--- config.mk ---
export PLATFORM = ihp-sg13g2
export DESIGN_NAME = seg7_readback
export DESIGN_NICKNAME = d
export VERILOG_FILES = /design/src/rtl/seg7_readback.sv
export SDC_FILE = /design/constraint.sdc
export NUM_CORES = 1
export LEC_CHECK = 0
export ABC_AREA = 0
export BUFFER_PORTS_ARGS = -buffer_cell sg13g2_buf_2
export CAP_MARGIN = 0
export CORE_MARGIN = 24
export CORE_UTILIZATION = 40
export CTS_BUF_LIST = sg13g2_buf_16
export DETAILED_ROUTE_END_ITERATION = 8
export PLACE_DENSITY = 0.58
export SKIP_CTS_REPAIR_TIMING = 1
export SLEW_MARGIN = 20
export SYNTH_ARGS = -nofsm -noshare
export SYNTH_HDL_FRONTEND = slang
export SYNTH_SLANG_ARGS = --single-unit
--- constraint.sdc ---
create_clock -name i_clk -period 2.15 [get_ports i_clk]
set_clock_uncertainty 0.1 [all_clocks]
set_input_delay 0.215 -clock i_clk [delete_from_list [all_inputs] [get_ports i_clk]]
set_output_delay 0.215 -clock i_clk [all_outputs]
set_load 0.005 [all_outputs]
--- src/rtl/seg7_readback.sv ---
// Seven-segment readback decoder: watches the scanner's anode/segment buses, waits for
// each select/segment pair to settle, and rebuilds the BCD image plus error status.
module seg7_readback #(
    parameter int NUM_DIG    = 4,
    parameter int STABLE_CYC = 4
) (
    input  logic                   i_clk,
    input  logic                   i_rst_n,
    input  logic                   i_clr,
    input  logic [NUM_DIG-1:0]     i_dig_sel,
    input  logic [7:0]             i_seg_in,
    output logic [4*NUM_DIG-1:0]   o_digits_out,
    output logic [NUM_DIG-1:0]     o_dp_out,
    output logic [NUM_DIG-1:0]     o_dig_valid,
    output logic [NUM_DIG-1:0]     o_dig_err,
    output logic [7:0]             o_err_cnt,
    output logic                   o_frame_done
);

    localparam logic [1:0]         ST_IDLE  = 2'd0;
    localparam logic [1:0]         ST_TRACK = 2'd1;
    localparam logic [1:0]         ST_HELD  = 2'd2;
    localparam logic [7:0]         CNT_MAX  = 8'(STABLE_CYC);
    localparam logic [NUM_DIG-1:0] ALL_SEEN = '1;

    logic [1:0]           r_state;
    logic [7:0]           r_cnt;
    logic [NUM_DIG-1:0]   r_prev_sel;
    logic [7:0]           r_prev_seg;
    logic                 r_prev_legal;
    logic [4*NUM_DIG-1:0] r_digits;
    logic [NUM_DIG-1:0]   r_dp;
    logic [NUM_DIG-1:0]   r_valid;
    logic [NUM_DIG-1:0]   r_err;
    logic [7:0]           r_err_cnt;
    logic [NUM_DIG-1:0]   r_seen;
    logic                 r_frame;

    logic [3:0]           w_low_cnt;
    logic                 w_legal;
    logic                 w_same;
    logic [NUM_DIG-1:0]   w_sel_mask;
    logic                 w_dec_ok;
    logic [3:0]           w_dec_val;
    logic [1:0]           w_state_nxt;
    logic [7:0]           w_cnt_nxt;
    logic                 w_commit;
    logic                 w_do_commit;
    logic [NUM_DIG-1:0]   w_seen_nxt;

    // A select is legal only with exactly one anode driven low.
    always_comb begin
        w_low_cnt = 4'd0;
        for (int i = 0; i < NUM_DIG; i++) begin
            w_low_cnt = w_low_cnt + {3'b000, ~i_dig_sel[i]};
        end
    end

    assign w_legal    = (w_low_cnt == 4'd1);
    assign w_sel_mask = ~i_dig_sel;
    assign w_same     = r_prev_legal && (i_dig_sel == r_prev_sel) && (i_seg_in == r_prev_seg);

    always_comb begin
        w_dec_ok  = 1'b1;
        w_dec_val = 4'd0;
        case (i_seg_in[7:1])
            7'b0000001: w_dec_val = 4'd0;
            7'b1001111: w_dec_val = 4'd1;
            7'b0010010: w_dec_val = 4'd2;
            7'b0000110: w_dec_val = 4'd3;
            7'b1001100: w_dec_val = 4'd4;
            7'b0100100: w_dec_val = 4'd5;
            7'b0100000: w_dec_val = 4'd6;
            7'b0001101: w_dec_val = 4'd7;
            7'b0000000: w_dec_val = 4'd8;
            7'b0000100: w_dec_val = 4'd9;
            default:    w_dec_ok  = 1'b0;
        endcase
    end

    // Commit fires only on the TRACK->HELD transition, so a long hold commits once.
    always_comb begin
        w_state_nxt = r_state;
        w_cnt_nxt   = r_cnt;
        w_commit    = 1'b0;
        if (!w_legal) begin
            w_state_nxt = ST_IDLE;
            w_cnt_nxt   = 8'd0;
        end else if (!w_same) begin
            w_state_nxt = ST_TRACK;
            w_cnt_nxt   = 8'd1;
        end else begin
            if (r_cnt != CNT_MAX) begin
                w_cnt_nxt = r_cnt + 8'd1;
            end
            if ((r_state == ST_TRACK) && (w_cnt_nxt == CNT_MAX)) begin
                w_commit    = 1'b1;
                w_state_nxt = ST_HELD;
            end
        end
    end

    assign w_do_commit = w_commit && !i_clr;

    always_ff @(posedge i_clk or negedge i_rst_n) begin
        if (!i_rst_n) begin
            r_state      <= ST_IDLE;
            r_cnt        <= 8'd0;
            r_prev_sel   <= '1;
            r_prev_seg   <= '1;
            r_prev_legal <= 1'b0;
        end else begin
            r_state      <= w_state_nxt;
            r_cnt        <= w_cnt_nxt;
            r_prev_sel   <= i_dig_sel;
            r_prev_seg   <= i_seg_in;
            r_prev_legal <= w_legal;
        end
    end

    // The digit image survives CLR; only the status view is wiped.
    always_ff @(posedge i_clk or negedge i_rst_n) begin
        if (!i_rst_n) begin
            r_digits  <= '0;
            r_dp      <= '1;
            r_valid   <= '0;
            r_err     <= '0;
            r_err_cnt <= 8'd0;
        end else if (i_clr) begin
            r_valid   <= '0;
            r_err     <= '0;
            r_err_cnt <= 8'd0;
        end else if (w_do_commit) begin
            for (int k = 0; k < NUM_DIG; k++) begin
                if (w_sel_mask[k]) begin
                    if (w_dec_ok) begin
                        r_digits[4*k +: 4] <= w_dec_val;
                        r_dp[k]            <= i_seg_in[0];
                        r_valid[k]         <= 1'b1;
                    end else begin
                        r_err[k] <= 1'b1;
                    end
                end
            end
            if (!w_dec_ok && (r_err_cnt != 8'hFF)) begin
                r_err_cnt <= r_err_cnt + 8'd1;
            end
        end
    end

    // A full seen-mask produces the frame pulse and empties itself on the same edge.
    always_comb begin
        w_seen_nxt = (i_clr || (r_seen == ALL_SEEN)) ? '0 : r_seen;
        if (w_do_commit) begin
            w_seen_nxt = w_seen_nxt | w_sel_mask;
        end
    end

    always_ff @(posedge i_clk or negedge i_rst_n) begin
        if (!i_rst_n) begin
            r_seen  <= '0;
            r_frame <= 1'b0;
        end else begin
            r_seen  <= w_seen_nxt;
            r_frame <= (r_seen == ALL_SEEN) && !i_clr;
        end
    end

    assign o_digits_out = r_digits;
    assign o_dp_out     = r_dp;
    assign o_dig_valid  = r_valid;
    assign o_dig_err    = r_err;
    assign o_err_cnt    = r_err_cnt;
    assign o_frame_done = r_frame;

endmodule

==> results.cfg, run 1 <==
[cells_and_area]
diodes = 0
num-fill-cells = 805
final_nets = 394
fin_cells = 377
drive_gt1_frac = 0.186
final_util = 0.490
area_growth_pct = 19.1
layout.cell_area.non_filler_mm2 = 0.00686

[yosys]
synthTopCellsByCount = 64 x dfrbpq_1, 29 x nor2_1, 28 x mux2_1
ys_types = 28
ys.warnings.count = 1
synth_area_leaders = dfrbpq_1 54%, mux2_1 8.8%, xor2_1 4.0%
yosysSeqAreaShare = 0.545
synth_top_area_frac = 0.545
syn_area_per_cell_um2 = 18.8
synth_top_area_cell = dfrbpq_1
synth-main-ff-cell = dfrbpq_1
synthesis.nets = 321
syn-cell-area_mm2 = 0.00576
ys_ff_latch = 64
yosysMostFrequentCell = dfrbpq_1
syn_inst = 306

[power_and_ir_drop]
seqPwrFrac = 0.497
p_leak_nw = 492
irDropWorstVdd_uv = 9980
power_density_mw_per_mm2 = 478
p_int_mw = 2.79
switchingPower_mw = 0.482
finalPower_mw = 3.28
clock_power_share = 0.474
power_switching_share = 0.147
power_frac_comb = 0.029

[sta]
final.period_utilization = 0.886
tns_ns = 0
timing.final.ws_setup_ns = 0.245
tightest_slew_ns = 0.373
setup_viol = 0
drv_slew = 0
period_needed_ns = 1.91
rsz0062_at_grt = no
fmax_ghz = 0.525
slew_headroom = 0.851
hold_viol = 0
hold_ws_ns = 0.0405
drv_fanout = 1

[global_routing]
track_usage = 0.0515
grt_start_max_net_pins = 17
grt_pass1_vias = 2456
grt_overflow = 0
grt_pass1_wl_um = 16100
antenna_found_initial = 0

[clock_network]
cts_buffers = 17
clk_pin_slew_ns = 0.02
cts_tree = built
clk_latency_ns = 0.21
h-tree-depth = 4
cts_root_buffer = buf_16
cts_sinks = 64
clockBufferDepth = 2

[setup_path]
path_max_fanout = 5
reg2reg_slack_ns = 0.24
worstSetupPathType = register to register
start_kind = register
crit_arrival_ns = 1.90
cp_data_required_time_ns = 2.14
critPathCaptureType = register

[route]
ant_nets = 0
first_iter_violations = 117
wl_per_cell_um = 26.8
drc = 0
via_count = 2255
dr.pass1.iters = 4
vias_per_cell = 5.98
drt-total-wl_um = 10100

[flow_run]
drv_cap = 0

[floorplan]
die_h_um = 168
core_area_mm2 = 0.0140
chipWidth_um = 168
io_pins = 52
start_util = 0.411
die_area_mm2 = 0.0282
taps = 0
rows = 31

[run_status]
status = finished with violations
violations = fanout limit

[placement]
postPlaceCellArea_mm2 = 0.00609
place_inst = 360
io_buffers = 51
place.detailed.hpwl_um = 7760
place_congestion = 0.494
preCtsSetupSlack_ns = 0.230

[worst_hold_path]
hold_class = input port to register
critical path, cell delays in order (launching register included):
cell and delay (ns):
dfrbpq_1 0.20, nor4_2 0.19, nand3b_1 0.14, a221oi_1 0.30
nand4_1 0.29, buf_1 0.17, nor4_1 0.20, mux2_1 0.20
layout make-up:
cell class              instances  area [µm²]  share of cell area
flip-flops and latches         64        3140               0.457
multi-input cells             196        2180               0.318
clock buffers                  17         771               0.112
repair buffers                 74         630              0.0918
inverters                      26         142              0.0206
cells in the final DEF, fill, tap and decap left out:
| cell type | instances |
|---|---|
| a21o_1 | 4 |
| a21oi_1 | 22 |
| a221oi_1 | 1 |
| a22oi_1 | 1 |
| and2_1 | 3 |
| and4_1 | 1 |
| buf_1 | 23 |
| buf_16 | 17 |
| buf_2 | 51 |
| dfrbpq_1 | 64 |
| inv_1 | 26 |
| mux2_1 | 28 |
| nand2_1 | 19 |
| nand2b_1 | 4 |
| nand3_1 | 8 |
| nand3b_1 | 2 |
| nand4_1 | 10 |
| nor2_1 | 29 |
| nor2b_1 | 10 |
| nor3_1 | 10 |
| nor4_1 | 8 |
| nor4_2 | 2 |
| o21ai_1 | 7 |
| or2_1 | 1 |
| or4_1 | 5 |
| xnor2_1 | 5 |
| xor2_1 | 16 |
worst paths after layout:
kind | startpoint | to | cells past startpoint
setup / recovery | r_cnt[5] | o_err_cnt[2] | 7
hold / removal | i_seg_in[1] | r_prev_seg[1] | 2
setup reg to reg | r_cnt[5] | o_err_cnt[2] | 7
hold reg to reg | o_dig_valid[3] | o_dig_valid[3] | 2
max in group asynchronous | i_rst_n | o_dig_valid[2] | 3
min in group asynchronous | i_rst_n | r_prev_sel[3] | 1
power groups by stage:
stage	combinational [mW]	sequential, mW	clock, mW
2_1_floorplan	0.0654	1.64	0
3_3_place_gp	0.0970	1.64	0
3_5_place_dp	0.0973	1.64	0
4_1_cts	0.0976	1.63	1.57
5_1_grt	0.109	1.63	1.62
6_report	0.0964	1.63	1.55
sequential cells by signal, indices dropped and copies added, names as in the netlist, 8 cells and up:
| register | flops |
|---|---|
| o_digits_out | 16 |
| r_cnt | 8 |
| r_prev_seg | 8 |
| o_err_cnt | 8 |
cells by family after synthesis:
group           Yosys count  synth area share
buf+inv                  46            0.0766
compound gates           35            0.0589
simple gates            112             0.178
xor+xnor                 21            0.0530
flops                    64             0.545
mux                      28            0.0883
routing by layer:
layer / GRT usage / wire length [µm] / vias up
Metal5: 0 / 0 / -
Metal4: 0 / 119 / 0
Metal3: 0.0855 / 4640 / 26
Metal2: 0.124 / 5330 / 998
Metal1: - / - / 1231
Note: power is estimated with default switching activity, not from simulation.
==> inputs of run 2 (changes only) <==
--- a/config.mk
+++ b/config.mk
@@ -9,10 +9,10 @@
 export BUFFER_PORTS_ARGS = -buffer_cell sg13g2_buf_2
 export CAP_MARGIN = 0
 export CORE_MARGIN = 24
-export CORE_UTILIZATION = 40
+export CORE_UTILIZATION = 57
 export CTS_BUF_LIST = sg13g2_buf_16
 export DETAILED_ROUTE_END_ITERATION = 8
-export PLACE_DENSITY = 0.58
+export PLACE_DENSITY = 0.79
 export SKIP_CTS_REPAIR_TIMING = 1
 export SLEW_MARGIN = 20
 export SYNTH_ARGS = -nofsm -noshare
==> results.cfg, run 2 (same netlist as run 1, synthesis figures left out) <==
[route]
dr.max_layer_used = Metal4
wl_metal4_um = 247
dr.pass1.iters = 4
ant_nets = 0
via_count = 2341
first_iter_violations = 152
metal2Wirelength_um = 5520
vias_per_cell = 6.23
wl_metal3_um = 4340
drt-total-wl_um = 10100
wl_per_cell_um = 26.9
drc = 0

[global_routing]
grt_overflow = 0
grt_pass1_vias = 2443
antenna_found_initial = 0
grt_pass1_wl_um = 16200
grt_start_max_net_pins = 17
track_usage = 0.0664

[setup_path]
cp_data_required_time_ns = 2.14
critPathCaptureType = register
reg2reg_slack_ns = 0.21
timing.rr.start = r_cnt[5]
crit_arrival_ns = 1.93
path_max_fanout = 5
start_kind = register
startpoint = r_cnt[5]
worstSetupPathType = register to register

[sta]
hold_viol = 0
hold_ws_ns = 0.0467
rsz0062_at_grt = no
final.period_utilization = 0.902
tightest_slew_ns = 0.367
setup_viol = 0
period_needed_ns = 1.94
fmax_ghz = 0.516
drv_fanout = 1
drv_slew = 0
slew_headroom = 0.854
tns_ns = 0

[clock_network]
cts_sinks = 64
clk_pin_slew_ns = 0.02
cts_root_buffer = buf_16
cts_buffers = 17
h-tree-depth = 4
cts_tree = built
clockBufferDepth = 2
clk_latency_ns = 0.21

[placement]
place.detailed.hpwl_um = 7730
place_congestion = 0.530
io_buffers = 51

[power_and_ir_drop]
power_density_mw_per_mm2 = 477
irDropWorstVdd_uv = 5180
p_leak_nw = 216

[worst_hold_path]
hold_start = i_seg_in[1]
hold_class = input port to register

[floorplan]
die_area_mm2 = 0.0220
die_h_um = 148
taps = 0
io_pins = 52
chipWidth_um = 148
rows = 25
core_area_mm2 = 0.00948
start_util = 0.607

[run_status]
violations = fanout limit
status = finished with violations

[cells_and_area]
num-fill-cells = 412
drive_gt1_frac = 0.191
final_common_cell = dfrbpq_1
largest_reg_flops = 16
final_cell_mix = 64 x dfrbpq_1, 53 x buf_2, 29 x nor2_1
final_nets = 393
diodes = 0
area_growth_pct = 19.1

[flow_run]
drv_cap = 0
==> run 2: cell types whose count changed in the layout (fill, tap and decap cells not counted) <==
cell   change
buf_1      -3
buf_2      +2
==> run 2: through the flow <==
step | setup slack (ns) | total power [mW] | area (µm²) | std cells | utilization
floorplan | 0.544 | 1.70 | 5760 | 306 | -
global placement | 0.302 | 1.73 | 6080 | 359 | 0.642
detailed placement | 0.200 | 1.74 | 6080 | 359 | 0.642
CTS | 0.224 | 3.29 | 6850 | 376 | 0.723
global route | 0.0392 | 3.35 | 6850 | 376 | 0.723
finish | 0.210 | 3.27 | 6850 | 376 | 0.723
==> run 2: final cells by class <==
| class | count | area, µm² | area share |
|---|---|---|---|
| flip-flops and latches | 64 | 3140 | 0.458 |
| repair buffers | 73 | 626 | 0.0913 |
| clock buffers | 17 | 771 | 0.113 |
| multi-input cells | 196 | 2180 | 0.318 |
| inverters | 26 | 142 | 0.0207 |
==> run 2: power by group <==
part           internal (mW)  switching [mW]  total [mW]
clock                   1.14           0.407        1.54
sequential              1.62         0.00455        1.63
combinational         0.0343          0.0651      0.0994
total                   2.79           0.477        3.27
==> run 2: critical path: stages, from the launching register on <==
cell and delay (ns):
dfrbpq_1 0.20, nor4_2 0.18, nand3b_1 0.14, a221oi_1 0.30, nand4_1 0.29, buf_1 0.18, nor4_1 0.21, mux2_1 0.21
==> run 2: routing by layer <==
metal   vias up  global-route usage
Metal1     1223                   -
Metal5        -                   0
Metal4        0            0.000836
Metal2     1062               0.174
Metal3       56              0.0997
==> run 2: worst paths after layout <==
path                             endpoint  cells past startpoint
max                          o_err_cnt[1]                      7
min                         r_prev_seg[1]                      2
max reg2reg                  o_err_cnt[1]                      7
min reg2reg                o_dig_valid[0]                      2
max in group asynchronous   r_prev_sel[3]                      4
min in group asynchronous        r_cnt[3]                      1
==> inputs of run 3 (changes only) <==
==> constraint.sdc (replaced) <==
create_clock -name i_clk -period 2.05 [get_ports i_clk]
set_clock_uncertainty 0.1 [all_clocks]
set_input_delay 0.205 -clock i_clk [delete_from_list [all_inputs] [get_ports i_clk]]
set_output_delay 0.205 -clock i_clk [all_outputs]
set_load 0.005 [all_outputs]
==> results.cfg, run 3 (same netlist as run 1, synthesis figures left out) <==
[global_routing]
grt_pass1_wl_um = 16400
track_usage = 0.0676
grt_start_max_net_pins = 17
grt_pass1_vias = 2548
grt_overflow = 0
antenna_found_initial = 0

[route]
drc = 0
ant_nets = 0
drt-total-wl_um = 10100
wl_per_cell_um = 26.7
first_iter_violations = 163
vias_per_cell = 6.27
via_count = 2378
dr.pass1.iters = 4

[floorplan]
core_area_mm2 = 0.00948
die_h_um = 148
taps = 0
die_area_mm2 = 0.0220
rows = 25
start_util = 0.607
chipWidth_um = 148
io_pins = 52

[setup_path]
worstSetupPathType = register to register
critPathCaptureType = register
cp_data_required_time_ns = 2.03
start_kind = register
crit_arrival_ns = 1.89
path_max_fanout = 5

[clock_network]
cts_sinks = 64
cts_tree = built
clk_pin_slew_ns = 0.02
clockBufferDepth = 2
clk_latency_ns = 0.21
cts_buffers = 17
cts_root_buffer = buf_16
h-tree-depth = 4

[power_and_ir_drop]
power_density_mw_per_mm2 = 498
clock_power_share = 0.472
switchingPower_mw = 0.494
power_switching_share = 0.144
p_int_mw = 2.93
power_frac_comb = 0.030
irDropWorstVdd_uv = 5560
seqPwrFrac = 0.498
p_leak_nw = 218
finalPower_mw = 3.42

[sta]
slew_headroom = 0.823
tns_ns = 0
tightest_slew_ns = 0.443
drv_fanout = 1
hold_viol = 0
drv_slew = 0
final.period_utilization = 0.932
fmax_ghz = 0.524
hold_ws_ns = 0.0635
setup_viol = 0
period_needed_ns = 1.91

[placement]
io_buffers = 51
place_congestion = 0.530
place.detailed.hpwl_um = 7700

[cells_and_area]
final_nets = 396
area_growth_pct = 19.5
multi_input_area_mm2 = 0.00218
final_common_cell = dfrbpq_1
final_cell_mix = 64 x dfrbpq_1, 54 x buf_2, 29 x nor2_1
drive_gt1_frac = 0.193
largest_reg_flops = 16
diodes = 0
final-seq-area_mm2 = 0.00314
num-fill-cells = 400
final_util = 0.725

[run_status]
status = finished with violations
violations = fanout limit

[worst_hold_path]
hold_class = input port to register

[flow_run]
drv_cap = 0
## run 3: per-stage QoR
stage	setup WS, ns	instances	cell area, µm²
finish	0.140	379	6880
global route	-0.0124	379	6880
CTS	0.106	377	6860
detailed placement	0.0806	360	6090
global placement	0.173	360	6090
floorplan	0.454	306	5760
## run 3: power by group through the flow
stage                     Sequential [mW]  Combinational, mW  Clock, mW
final                                1.71              0.102       1.62
after global placement               1.72             0.0993          0
after global routing                 1.71              0.115       1.69
after CTS                            1.71              0.102       1.64
after detailed placement             1.72              0.102          0
after floorplan                      1.72             0.0686          0
## run 3: final timing paths
kind,start,to,slack (ns),depth (start not counted)
max reg2reg,r_cnt[5],o_digits_out[1],0.14,7
min,i_seg_in[3],r_prev_seg[3],0.06,2
max,r_cnt[5],o_digits_out[1],0.14,7
max in group asynchronous,i_rst_n,r_prev_seg[0],1.13,4
min in group asynchronous,i_rst_n,o_dig_err[1],0.09,1
min reg2reg,o_dig_err[3],o_dig_err[3],0.18,2
## run 3: worst max-delay path, cell delays in order, from the launching register on
cell      delay (ns)
dfrbpq_1        0.21
nor4_2          0.17
nand3b_1        0.15
a221oi_1        0.31
nand4_1         0.23
buf_1           0.14
or4_1           0.29
mux2_1          0.18
## run 3: final cells by class
| class | instances | area share |
|---|---|---|
| clock buffer | 17 | 0.112 |
| multi-input combinational | 196 | 0.317 |
| inverter | 26 | 0.0206 |
| timing repair buffer | 76 | 0.0945 |
| sequential | 64 | 0.456 |
## run 3: per-layer routing
| metal | global-route usage | vias up | routed length, µm |
|---|---|---|---|
| Metal5 | 0 | - | 0 |
| Metal4 | 0 | 0 | 323 |
| Metal3 | 0.106 | 62 | 4400 |
| Metal2 | 0.172 | 1088 | 5400 |
| Metal1 | - | 1228 | - |
